===== src/rtl/load_store_pkg.sv =====
// Shared load/store definitions used by the load alignment unit and by the
// store-side mask logic.
//   - F3_* : RISC-V load func3 encodings
//   - lsu_state_t : load tracking state (IDLE / WAIT)
//   - load_legal() : true when a func3/offset pair is a legal, aligned load
package load_store_pkg;

    localparam logic [2:0] F3_LB  = 3'b000;
    localparam logic [2:0] F3_LH  = 3'b001;
    localparam logic [2:0] F3_LW  = 3'b010;
    localparam logic [2:0] F3_LBU = 3'b100;
    localparam logic [2:0] F3_LHU = 3'b101;

    typedef enum logic {
        IDLE = 1'b0,
        WAIT = 1'b1
    } lsu_state_t;

    // Halfwords must sit on an even byte, words on a word boundary.
    // Encodings 011/110/111 are not loads and are rejected outright.
    function automatic logic load_legal(input logic [2:0] func3,
                                        input logic [1:0] offset);
        case (func3)
            F3_LB, F3_LBU: load_legal = 1'b1;
            F3_LH, F3_LHU: load_legal = ~offset[0];
            F3_LW:         load_legal = (offset == 2'b00);
            default:       load_legal = 1'b0;
        endcase
    endfunction

endpackage


===== src/rtl/load_extract.sv =====
// Combinational lane select and extension of a word-aligned read word.
// Ports:
//   func3  in  3      load type of the captured load
//   offset in  2      byte offset inside the word
//   rdata  in  WIDTH  word-aligned memory read data
//   data   out WIDTH  selected byte/half/word, sign- or zero-extended
module load_extract
    import load_store_pkg::*;
#(
    parameter int WIDTH = 32
) (
    input  logic [2:0]       func3,
    input  logic [1:0]       offset,
    input  logic [WIDTH-1:0] rdata,
    output logic [WIDTH-1:0] data
);

    logic [7:0]  byte_sel;
    logic [15:0] half_sel;

    // Byte lane k lives at bits 8k+7:8k; the half lane is picked by offset[1].
    assign byte_sel = rdata[{offset, 3'b000} +: 8];
    assign half_sel = rdata[{offset[1], 4'b0000} +: 16];

    always_comb begin
        // NOTE: data gets a default before the case so every path assigns it and no latch is inferred.
        data = rdata;
        case (func3)
            F3_LB:   data = {{(WIDTH-8){byte_sel[7]}}, byte_sel};
            F3_LBU:  data = {{(WIDTH-8){1'b0}}, byte_sel};
            F3_LH:   data = {{(WIDTH-16){half_sel[15]}}, half_sel};
            F3_LHU:  data = {{(WIDTH-16){1'b0}}, half_sel};
            default: data = rdata;
        endcase
    end

endmodule


===== src/rtl/load_align_unit.sv =====
// Load-side alignment unit between the X-stage load request and the data
// memory read port. Tracks one outstanding load, stalls the pipeline until
// its response arrives, then writes back the aligned, extended result.
// Ports:
//   clk, rst            clock, synchronous active-high reset
//   load_X_i            valid load in X
//   func3_X_i           load func3
//   byte_offset_X_i     addr[1:0] of the load
//   rd_X_i              destination register
//   flush_i             kill X request and any outstanding load
//   mem_resp_valid_i    read data valid
//   mem_rdata_i         word-aligned read data
//   stall_o             comb: load outstanding with no response this cycle
//   wb_valid_o          registered pulse: wb_data_o / wb_rd_o valid
//   wb_data_o           registered load result (holds when not valid)
//   wb_rd_o             registered destination register (holds when not valid)
//   misaligned_o        registered pulse: load rejected
module load_align_unit
    import load_store_pkg::*;
#(
    parameter int WIDTH = 32,
    parameter int RD_W  = 5
) (
    input  logic             clk,
    input  logic             rst,
    input  logic             load_X_i,
    input  logic [2:0]       func3_X_i,
    input  logic [1:0]       byte_offset_X_i,
    input  logic [RD_W-1:0]  rd_X_i,
    input  logic             flush_i,
    input  logic             mem_resp_valid_i,
    input  logic [WIDTH-1:0] mem_rdata_i,
    output logic             stall_o,
    output logic             wb_valid_o,
    output logic [WIDTH-1:0] wb_data_o,
    output logic [RD_W-1:0]  wb_rd_o,
    output logic             misaligned_o
);

    lsu_state_t       state_q, state_d;
    logic [2:0]       func3_q;
    logic [1:0]       offset_q;
    logic [RD_W-1:0]  rd_q;
    logic [WIDTH-1:0] extracted;

    logic resp_fire;   // outstanding load completes this cycle
    logic slot_open;   // a new X-stage load may be accepted this cycle
    logic capture;
    logic reject;

    // Extraction works on the captured fields; the X-stage fields may already
    // belong to the next load in a back-to-back cycle.
    load_extract #(.WIDTH(WIDTH)) u_extract (
        .func3  (func3_q),
        .offset (offset_q),
        .rdata  (mem_rdata_i),
        .data   (extracted)
    );

    // Flush dominates everything: no completion, no capture, no rejection.
    assign resp_fire = (state_q == WAIT) && mem_resp_valid_i && !flush_i;
    assign slot_open = !flush_i && ((state_q == IDLE) || resp_fire);
    assign capture   = slot_open && load_X_i &&  load_legal(func3_X_i, byte_offset_X_i);
    assign reject    = slot_open && load_X_i && !load_legal(func3_X_i, byte_offset_X_i);
    assign stall_o   = (state_q == WAIT) && !mem_resp_valid_i && !flush_i;

    always_comb begin
        state_d = state_q;
        if (flush_i) begin
            state_d = IDLE;
        end else if (capture) begin
            state_d = WAIT;
        end else if (resp_fire || reject) begin
            state_d = IDLE;
        end
    end

    // NOTE: sequential state uses non-blocking assignments so every register samples pre-edge values.
    always_ff @(posedge clk) begin
        if (rst) begin
            state_q <= IDLE;
        end else begin
            state_q <= state_d;
        end
    end

    always_ff @(posedge clk) begin
        // NOTE: every register here is reset, including the captured fields and the hold-value writeback bus.
        if (rst) begin
            func3_q      <= '0;
            offset_q     <= '0;
            rd_q         <= '0;
            wb_valid_o   <= 1'b0;
            wb_data_o    <= '0;
            wb_rd_o      <= '0;
            misaligned_o <= 1'b0;
        end else begin
            wb_valid_o   <= resp_fire;
            misaligned_o <= reject;
            if (resp_fire) begin
                wb_data_o <= extracted;
                wb_rd_o   <= rd_q;
            end
            if (capture) begin
                func3_q  <= func3_X_i;
                offset_q <= byte_offset_X_i;
                rd_q     <= rd_X_i;
            end
        end
    end

endmodule


===== config.mk =====
export PLATFORM = ihp-sg13g2
export DESIGN_NAME = load_align_unit
export DESIGN_NICKNAME = d
export VERILOG_FILES = /design/src/rtl/load_store_pkg.sv /design/src/rtl/load_extract.sv /design/src/rtl/load_align_unit.sv
export SDC_FILE = /design/constraint.sdc
export NUM_CORES = 1
export LEC_CHECK = 0
export ABC_AREA = 1
export BUFFER_PORTS_ARGS = -buffer_cell sg13g2_buf_1
export CORE_MARGIN = 30
export CORE_UTILIZATION = 50
export CTS_BUF_LIST = sg13g2_buf_4
export CTS_CLUSTER_DIAMETER = 80
export DETAILED_ROUTE_END_ITERATION = 12
export PLACE_DENSITY = 0.78
export SLEW_MARGIN = 20
export SYNTH_ARGS = -nofsm -noshare
export SYNTH_HDL_FRONTEND = slang
export SYNTH_HIERARCHICAL = 1
export SYNTH_SLANG_ARGS = --single-unit

===== constraint.sdc =====
create_clock -name clk -period 1.05 [get_ports clk]
set_input_delay 0.2625 -clock clk [delete_from_list [all_inputs] [get_ports clk]]
set_output_delay 0.2625 -clock clk [all_outputs]
set_load 0.03 [all_outputs]

==> results.toml, run 1 <==
[final_layout]
num-nets-final = 635
drive_gt1_share_pct = 11.49
n_fill_cell = 569
number_of_antenna_repair_diodes = 0
final_util_pct = 66.77
area_growth_pct = 32.03

[synth]
seq_total_area_yosys_pct = 46.20
ys_top_cells_by_area = "sg13g2_dfrbpq_1, sg13g2_o21ai_1, sg13g2_a21oi_1"
synthTopCellsByCount = "sg13g2_inv_1, sg13g2_o21ai_1, sg13g2_dfrbpq_1"
ys_ff_latch = 50
yosys.cell_count.top_type = "sg13g2_inv_1"
post-synth-top-area-cell = "sg13g2_dfrbpq_1"
flip_flop_cell_with_the_highest_count_after_synthesis = "sg13g2_dfrbpq_1"
netlist.area_leader.share_pct = 46.20
total_standard_cell_area_after_synthesis_um2 = 5302
syn-mean-instance-area_um2 = 13.88
synth_cell_types = 23
count_of_yosys_warnings_during_synthesis = 4
synth_cells = 382

[die]
tapcell.inserted = 0
initial_core_util_pct = 50.57
die_area_um2 = 26560
io_pins = 87
row_count = 27
die-width_um = 163.0
die_h_um = 163.0
core_area_um2 = 10480

[timing]
fin_ws_ps = -4.659
unrepaired_setup_endpoints_after_global_routing = "true"
max_slew.worst_pin.slew_ps = 172.6
period_share_pct = 100.4
final.setup_skew_ps = 5.023
relSlewSlack_pct = 93.12
final_setup_violations = 1
fanout_violations = 0
fmax_mhz = 948.2
final.min_clock_period_ps = 1055
finalHoldViolations = 0
maxSlewViolCount = 0
worst_hold_slack_across_all_endpoints_ps = 152.1

[clock_tree]
root_buffer = "sg13g2_buf_4"
clock_tree_from_tritoncts = "done"
cts_buffer_depth = 2
cts-htree-levels = 3
numClockSinks = 50
worst_path_clk_slew_ps = 50
num_cts_buffers = 9
cts_hold_buf = 0
clock_latency_ps = 240

[route]
via_per_inst = 4.914
wl_metal3_mm = 5.295
first_iter_violations = 146
first_pass_iters = 4
route.top_layer_used = "Metal4"
total_vias_in_the_final_route = 2909
wl_mm = 12.28
wire_length_on_metal2_mm = 6.661
number_of_routed_nets_with_antenna_violations = 0
metal4RoutedLength_um = 324
wire_per_inst_um = 20.74
drcViolationCount = 0

[global_routing]
grt.total_usage_pct = 6.073
grt_pass1_wl_mm = 17.96
via_count_of_the_first_global_routing_pass = 2885
grt_max_degree = 9
initial_antenna_violation_count = 0
grt_overflow = 0

[worst_setup_path]
critical_path_class = "register to register"
crit_family = "simple AND/OR/NAND/NOR gates"
arrival_ps = 1170
cpPeakStageDelay_ps = 220
cp_data_required_time_ps = 1170
timing.critical_path.slowest_stage_cell = "sg13g2_dfrbpq_2"
timing.critical_path.from_type = "register"
crit_fanout = 8
path_cells = "inv_2 -> nand2_1 -> nand3_1 -> nand4_1 -> buf_4 -> buf_8 -> nand3_1 -> o21ai_1 -> a21oi_1"
cell_repeated_most_along_the_worst_path = "sg13g2_nand3_1"
cp-end-kind = "register"
number_of_buffer_and_inverter_instances_along_the_worst_setup_path = 3

[status]
violated_checks = "negative setup slack"
outcome = "finished, violations left"

[pwr]
power.density_nw_per_um2 = 557.2
worst_ir_drop_vdd_mv = 7.069
power_leakage_nw = 248.5

[place]
port-buffer-count = 86
place_congestion = 0.5554
detailed_place_hpwl_mm = 10.24

[hold_path]
worst_hold_path_type = "primary input to register"

[job]
maxCapViolations = 0
==> registers in the layout (all words and copies together) (netlist names) <==
register,cells
func3_q,3
misaligned_o,1
offset_q,2
rd_q,5
state_q,1
wb_data_o,32
wb_rd_o,5
wb_valid_o,1
==> cell usage in the layout (no fill, tap or decap), types with 29 or more instances in the layout <==
| cell type | synthesis | routed |
|---|---|---|
| sg13g2_buf_1 | 4 | 136 |
| sg13g2_inv_1 | 59 | 64 |
| sg13g2_o21ai_1 | 51 | 51 |
| sg13g2_tiehi | 1 | 50 |
| sg13g2_nand2_1 | 49 | 48 |
| sg13g2_dfrbpq_1 | 50 | 45 |
| sg13g2_nand3_1 | 41 | 41 |
| sg13g2_a21oi_1 | 45 | 41 |
| sg13g2_nor2_1 | 30 | 29 |
==> cell type report <==
class                           instances  area (um2)  share of cell area (%)
Clock buffer                            9       130.6                   1.866
Tie cell                               50       362.9                   5.184
Inverter                               63       362.9                   5.184
Multi-Input combinational cell        243        2126                   30.38
Timing Repair Buffer                  171        1526                   21.80
Sequential cell                        50        2459                   35.12
Clock inverter                          6       32.66                  0.4666
==> cell families (layout without fill, tap and decap cells) <==
group           Yosys count  after routing  synth area share, %
compound gates           98             98                16.97
buf+inv                  88            249                14.20
flops                    50             50                46.20
mux                       1              1               0.3422
other cells               1             50               0.1369
simple gates            144            144                22.14
==> per-stage QoR <==
stage	std cells	cell area (um2)	total power [mW]	TNS (ps)	setup slack [ps]
floorplan	431	5657	2.944	0	58.40
CTS	579	6750	3.862	0	3.139
global route	592	7000	4.056	-1123	-101.8
detailed placement	562	6557	3.091	-2623	-137.4
global placement	562	6557	3.076	-2152	-109.8
finish	592	7000	3.901	-4.659	-4.659
==> report_power, final <==
part / internal, mW / switching (mW) / total [mW]
Clock: 0.333 / 0.430 / 0.764
Sequential: 2.61 / 0.0135 / 2.62
Combinational: 0.234 / 0.282 / 0.516
==> routing by layer <==
layer	track usage, %	vias up
Metal1	-	1627
Metal2	14.75	1227
Metal3	9.860	55
Metal4	0.2387	0
Metal5	0	-
==> final timing paths <==
kind	start	end	slack, ps	cells after the start
worst max register to register	offset_q[0]	wb_data_o[14]	-5	9
worst min register to register	wb_data_o[9]	wb_data_o[9]	290	2
worst max-delay path	offset_q[0]	wb_data_o[14]	-5	9
worst min-delay path	rst	wb_valid_o	150	2
==> what timing repair did <==
item / CTS / global route
pin swaps: 2 / 31
resized for setup: 4 / 29
setup buffers: 2 / 13
endpoints found under the setup margin: 26 / 32
Note: power is estimated with default switching activity, not from simulation.
==> run 2, diff against run 1 <==
--- a/config.mk
+++ b/config.mk
@@ -13,6 +13,7 @@
 export CTS_CLUSTER_DIAMETER = 80
 export DETAILED_ROUTE_END_ITERATION = 12
 export PLACE_DENSITY = 0.78
+export RECOVER_POWER = 100
 export SLEW_MARGIN = 20
 export SYNTH_ARGS = -nofsm -noshare
 export SYNTH_HDL_FRONTEND = slang
==> run 2 against run 1 <==
The flow still finishes with violations (negative setup slack). Largest cell class unchanged. Design area shrank 0.88%. Critical endpoint unchanged. First-iteration DRC count grew 4.1%. Worst setup slack lost 3.4 ps. Register-to-register slack is essentially flat. Core utilization shrank 0.59 points.
==> results.toml, run 2 (same netlist as run 1, synthesis figures left out) <==
[place]
placed_cell_area_um2 = 6557
place_congestion = 0.5554
placedCellCount = 562
detailed_place_hpwl_mm = 10.24
port-buffer-count = 86
dpl_worst_slack_ps = -137.4

[route]
via_per_inst = 4.922
wl_mm = 12.30
first_iter_violations = 152
number_of_routed_nets_with_antenna_violations = 0
wire_length_on_metal2_mm = 6.768
drcViolationCount = 0
wire_per_inst_um = 20.78
first_pass_iters = 4
wl_metal3_mm = 5.316
metal4RoutedLength_um = 207
total_vias_in_the_final_route = 2914

[pwr]
power.clock.fraction_pct = 19.6
power.density_nw_per_um2 = 561.3
switching_share_pct = 18.58
finalPower_mw = 3.895
p_seq_share_pct = 67.3
internal_power_mw = 3.171
power_leakage_nw = 250.1
combinationalPowerShare_pct = 13.1
netSwitchingPower_mw = 0.7236
worst_ir_drop_vdd_mv = 7.034

[die]
initial_core_util_pct = 50.57
die_area_um2 = 26560
io_pins = 87
tapcell.inserted = 0
die-width_um = 163.0
core_area_um2 = 10480
row_count = 27
die_h_um = 163.0

[clock_tree]
numClockSinks = 50
cts-htree-levels = 3
clock_tree_from_tritoncts = "done"
root_buffer = "sg13g2_buf_4"
cts_buffer_depth = 2
num_cts_buffers = 9
cts_hold_buf = 0
worst_path_clk_slew_ps = 50
clock_latency_ps = 240

[worst_setup_path]
arrival_ps = 1180
critical_path_endpoint = "wb_data_o[14]"
path_cells = "inv_2 -> nand2_1 -> nand3_1 -> nand4_1 -> buf_4 -> buf_8 -> nand3_1 -> o21ai_1 -> a21oi_1"
cell_repeated_most_along_the_worst_path = "sg13g2_nand3_1"
critical_path_class = "register to register"
cp_launch_point = "offset_q[0]"
crit_fanout = 8
timing.critical_path.from_type = "register"
cpPeakStageDelay_ps = 220
cp_data_required_time_ps = 1170
r2r_cells = 9
reg2reg_capture_point = "wb_data_o[14]"
ff2ff_setup_slack_ps = -8
worst_r2r_startpoint = "offset_q[0]"
timing.critical_path.slowest_stage_cell = "sg13g2_dfrbpq_2"
cp-end-kind = "register"

[job]
maxCapViolations = 0

[timing]
period_share_pct = 100.8
relSlewSlack_pct = 92.18
fin_ws_ps = -8.018
unrepaired_setup_endpoints_after_global_routing = "true"
max_slew.worst_pin.slew_ps = 196.1
finalHoldViolations = 0
maxSlewViolCount = 0
final_setup_violations = 2
fanout_violations = 0
final.setup_skew_ps = 3.749
final.min_clock_period_ps = 1058
fmax_mhz = 945.2

[hold_path]
origin_of_the_worst_min_delay_path = "rst"
worst_hold_path.num_cells = 2
worst_hold_path_type = "primary input to register"

[final_layout]
top_register = "wb_data_o"
final_common_cell = "sg13g2_buf_1"
area_growth_pct = 30.87
registers_with_the_highest_flip_flop_counts = "wb_data_o x32, rd_q x5, wb_rd_o x5"
drive_gt1_share_pct = 10.30
number_of_antenna_repair_diodes = 0
final_util_pct = 66.18
num-nets-final = 635
mostFrequentLayoutCells = "sg13g2_buf_1, sg13g2_inv_1, sg13g2_o21ai_1"
layout.cell_area.non_filler_um2 = 6938
layout.cells.non_filler = 592
flip_flop_count_of_the_largest_register_all_copies_and_words_added = 32

[global_routing]
grt_pass1_wl_mm = 17.96
grt_max_degree = 9
via_count_of_the_first_global_routing_pass = 2885
initial_antenna_violation_count = 0
grt_overflow = 0
grt.total_usage_pct = 6.073

[status]
outcome = "finished, violations left"
violated_checks = "negative setup slack"
run 2: through the flow:
step,TNS (ps),hold WS [ps]
floorplan,0,285.9
global placement,-2152,273.0
detailed placement,-2623,275.6
CTS,0,142.8
global route,-1170,128.0
finish,-8.979,150.9
run 2: layout make-up:
type	count	area, um2
fill	575	3545
multi-input combinational	243	2117
timing repair buffer	171	1477
inverter	63	361.1
clock inverter	6	32.66
clock buffer	9	130.6
sequential	50	2457
tie	50	362.9
run 2: power by group through the flow:
stage,logic [mW],registers [mW],clock network [mW]
2_1_floorplan,0.279,2.66,0
3_3_place_gp,0.423,2.65,0
3_5_place_dp,0.436,2.65,0
4_1_cts,0.447,2.62,0.797
5_1_grt,0.563,2.62,0.870
6_report,0.511,2.62,0.763
run 2: critical path: cells and delay by family, from the launching register on:
kind,cells,cell delay (ps)
and+or+nand+nor,4,300
DFF,1,220
buffers and inverters,3,260
AOI/OAI and AO/OA,2,170
run 2: per-layer routing:
layer,global-route usage [%],up-vias,part of all wire [%]
Metal2,14.75,1244,55
Metal4,0.2387,2,1.7
Metal5,0,-,0.049
Metal1,-,1629,-
Metal3,9.860,39,43
run 2: repair_timing:
item / in CTS / in global routing
setup buffers: 2 / 13
setup endpoints to repair: 26 / 32
pin swaps: 2 / 31
gates resized for setup: 4 / 29
run 2: worst min-delay path by stage:
stage,endpoint,slack [ps]
after floorplan,func3_q[2],290
after global placement,wb_data_o[11],270
after detailed placement,wb_data_o[28],280
after CTS,wb_valid_o,140
after global routing,wb_valid_o,130
final,wb_valid_o,150
==> run 3, diff against run 2 <==
--- a/config.mk
+++ b/config.mk
@@ -5,14 +5,14 @@
 export SDC_FILE = /design/constraint.sdc
 export NUM_CORES = 1
 export LEC_CHECK = 0
-export ABC_AREA = 1
+export ABC_AREA = 0
 export BUFFER_PORTS_ARGS = -buffer_cell sg13g2_buf_1
 export CORE_MARGIN = 30
-export CORE_UTILIZATION = 50
+export CORE_UTILIZATION = 49
 export CTS_BUF_LIST = sg13g2_buf_4
 export CTS_CLUSTER_DIAMETER = 80
 export DETAILED_ROUTE_END_ITERATION = 12
-export PLACE_DENSITY = 0.78
+export PLACE_DENSITY = 0.77
 export RECOVER_POWER = 100
 export SLEW_MARGIN = 20
 export SYNTH_ARGS = -nofsm -noshare
==> run 3 against run 2 <==
The run still ends with negative setup slack unresolved. Clock power increased by 0.5%. Global-route usage up 0.45 points. Largest cell class unchanged. Critical path type unchanged. Worst setup slack worse by 33 ps. Register-to-register slack lost 30 ps. Highest routed layer unchanged. Non-clock buffer count is 7 lower. Flip-flop and latch count stayed put. Core utilization rose by 2.2 points. Fmax fell by 3.0%. Combinational power fell by 25%.
==> results.toml, run 3 <==
[status]
violated_checks = "negative setup slack"
outcome = "finished, violations left"

[die]
core_area_um2 = 9954
die-width_um = 161.6
die_area_um2 = 26110
io_pins = 87
tapcell.inserted = 0
die_h_um = 161.6
row_count = 26
initial_core_util_pct = 50.80

[job]
maxCapViolations = 0

[hold_path]
hold_end = "rd_q[4]"
origin_of_the_worst_min_delay_path = "rd_X_i[4]"
worst_hold_path_type = "primary input to register"
worst_hold_path.num_cells = 3

[worst_setup_path]
crit_fanout = 8
worst_r2r_startpoint = "offset_q[1]"
reg2reg_capture_point = "wb_data_o[18]"
ff2ff_setup_slack_ps = -40
r2r_cells = 8
timing.critical_path.from_type = "register"
arrival_ps = 1200
critical_path_class = "register to register"
cp_data_required_time_ps = 1160
cp-end-kind = "register"

[final_layout]
area_growth_pct = 34.70
num-nets-final = 592
registers_with_the_highest_flip_flop_counts = "wb_data_o x32, rd_q x5, wb_rd_o x5"
drive_gt1_share_pct = 10.20
layout.cell_area.non_filler_um2 = 6811
mostFrequentLayoutCells = "sg13g2_buf_1, sg13g2_nand2_1, sg13g2_tiehi"
final_common_cell = "sg13g2_buf_1"
flip_flop_count_of_the_largest_register_all_copies_and_words_added = 32
top_register = "wb_data_o"
number_of_antenna_repair_diodes = 0

[clock_tree]
cts_buffer_depth = 2
cts-htree-levels = 3
num_cts_buffers = 9
clock_latency_ps = 230
clock_tree_from_tritoncts = "done"
root_buffer = "sg13g2_buf_4"
cts_hold_buf = 0
worst_path_clk_slew_ps = 50
numClockSinks = 50

[synth]
netlist.area_leader.share_pct = 48.44
post-synth-top-area-cell = "sg13g2_dfrbpq_1"
ys_top_cells_by_area = "sg13g2_dfrbpq_1, sg13g2_nand2_1, sg13g2_a21oi_1"
syn-mean-instance-area_um2 = 14.61
synthTopCellsByCount = "sg13g2_nand2_1, sg13g2_dfrbpq_1, sg13g2_a21oi_1"
yosys.cell_count.top_type = "sg13g2_nand2_1"
synth_cells = 346
total_standard_cell_area_after_synthesis_um2 = 5057
ys_ff_latch = 50
flip_flop_cell_with_the_highest_count_after_synthesis = "sg13g2_dfrbpq_1"
synth_cell_types = 26
seq_total_area_yosys_pct = 48.44
count_of_yosys_warnings_during_synthesis = 4

[route]
wire_length_on_metal2_mm = 7.023
metal4RoutedLength_um = 506
wl_mm = 12.82
number_of_routed_nets_with_antenna_violations = 0
first_pass_iters = 4
drcViolationCount = 0
first_iter_violations = 164
wire_per_inst_um = 23.35
total_vias_in_the_final_route = 2925
wl_metal3_mm = 5.252
via_per_inst = 5.328

[global_routing]
grt_pass1_wl_mm = 18.99
via_count_of_the_first_global_routing_pass = 2888
grt.total_usage_pct = 6.523
initial_antenna_violation_count = 0
grt_max_degree = 9
grt_overflow = 0

[timing]
final.min_clock_period_ps = 1091
fin_ws_ps = -41.22
fmax_mhz = 916.4
fanout_violations = 0
final.setup_skew_ps = 6.234
relSlewSlack_pct = 92.46
max_slew.worst_pin.slew_ps = 189.1
finalHoldViolations = 0
unrepaired_setup_endpoints_after_global_routing = "true"
maxSlewViolCount = 0
fin_setup_tns_ps = -429.1
final_setup_violations = 25
period_share_pct = 103.9

[pwr]
power.density_nw_per_um2 = 550.4
finalPower_mw = 3.749
power_leakage_nw = 223.7
worst_ir_drop_vdd_mv = 8.941

[place]
port-buffer-count = 86
dpl_worst_slack_ps = -129.4
placed_cell_area_um2 = 6577
place_congestion = 0.5357
detailed_place_hpwl_mm = 10.71
run 3: changes by cell type after synthesis, moves of 16 or more:
cell            change
sg13g2_a21o_1      +17
sg13g2_a22oi_1     +16
sg13g2_inv_1       -55
sg13g2_nand2_1     +61
sg13g2_nand3_1     -41
sg13g2_o21ai_1     -34
run 3: how the worst max path moves through the flow:
stage,from,to,depth (start not counted)
finish,offset_q[1],wb_data_o[18],8
CTS,offset_q[1],wb_data_o[12],8
global route,offset_q[1],wb_data_o[24],8
floorplan,byte_offset_X_i[1],offset_q[1],5
global placement,mem_rdata_i[15],wb_data_o[12],9
detailed placement,mem_rdata_i[15],wb_data_o[27],9
run 3: cells by family (layout without fill, tap and decap cells):
family,Yosys count,in the layout,synth area share [%]
AO/OA/AOI/OAI,100,100,19.94
buffers and inverters,29,183,5.383
flip-flops,50,50,48.44
multiplexers,2,2,0.7177
other,1,50,0.1435
AND/OR/NAND/NOR,164,164,25.37
run 3: metal layers:
metal	share of wire [%]	GRT usage, %	up-vias
Metal1	-	-	1553
Metal2	55	17.07	1275
Metal3	41	9.845	94
Metal4	3.9	0	3
Metal5	0.27	0	-
run 3: final cells by class:
class | instances | area, um2
tie cells | 50 | 362.9
fillers | 529 | 3143
clock inverters | 6 | 32.66
clock buffers | 9 | 130.6
multi-input cells | 266 | 2386
repair buffers | 164 | 1424
inverters | 4 | 21.77
flip-flops and latches | 50 | 2453
run 3: timing repair:
| item | in CTS | in global routing |
|---|---|---|
| pin swaps | 4 | 17 |
| setup endpoints to repair | 31 | 33 |
| setup buffers | 2 | 4 |
| gates resized for setup | 9 | 13 |
run 3: power breakdown:
group / internal [mW] / total (mW) / switching, mW
combinational: 0.171 / 0.385 / 0.214
sequential: 2.59 / 2.60 / 0.00701
clock: 0.334 / 0.767 / 0.434
run 3: per-stage QoR:
| stage | cells | hold WS, ps | utilization (%) |
|---|---|---|---|
| after floorplan | 395 | 273.6 | - |
| after global placement | 530 | 280.2 | 66.08 |
| after detailed placement | 530 | 283.6 | 66.08 |
| after CTS | 547 | 181.0 | 68.25 |
| after global routing | 549 | 176.4 | 68.43 |
| final | 549 | 194.7 | 68.43 |
run 3: worst max-delay path, cell delays in order, from the launching register on:
cell,delay (ps)
sg13g2_dfrbpq_2,210
sg13g2_mux2_1,170
sg13g2_mux2_1,130
sg13g2_nand3b_1,60
sg13g2_buf_4,120
sg13g2_buf_4,110
sg13g2_o21ai_1,70
sg13g2_nand2_1,50
sg13g2_a21oi_1,50
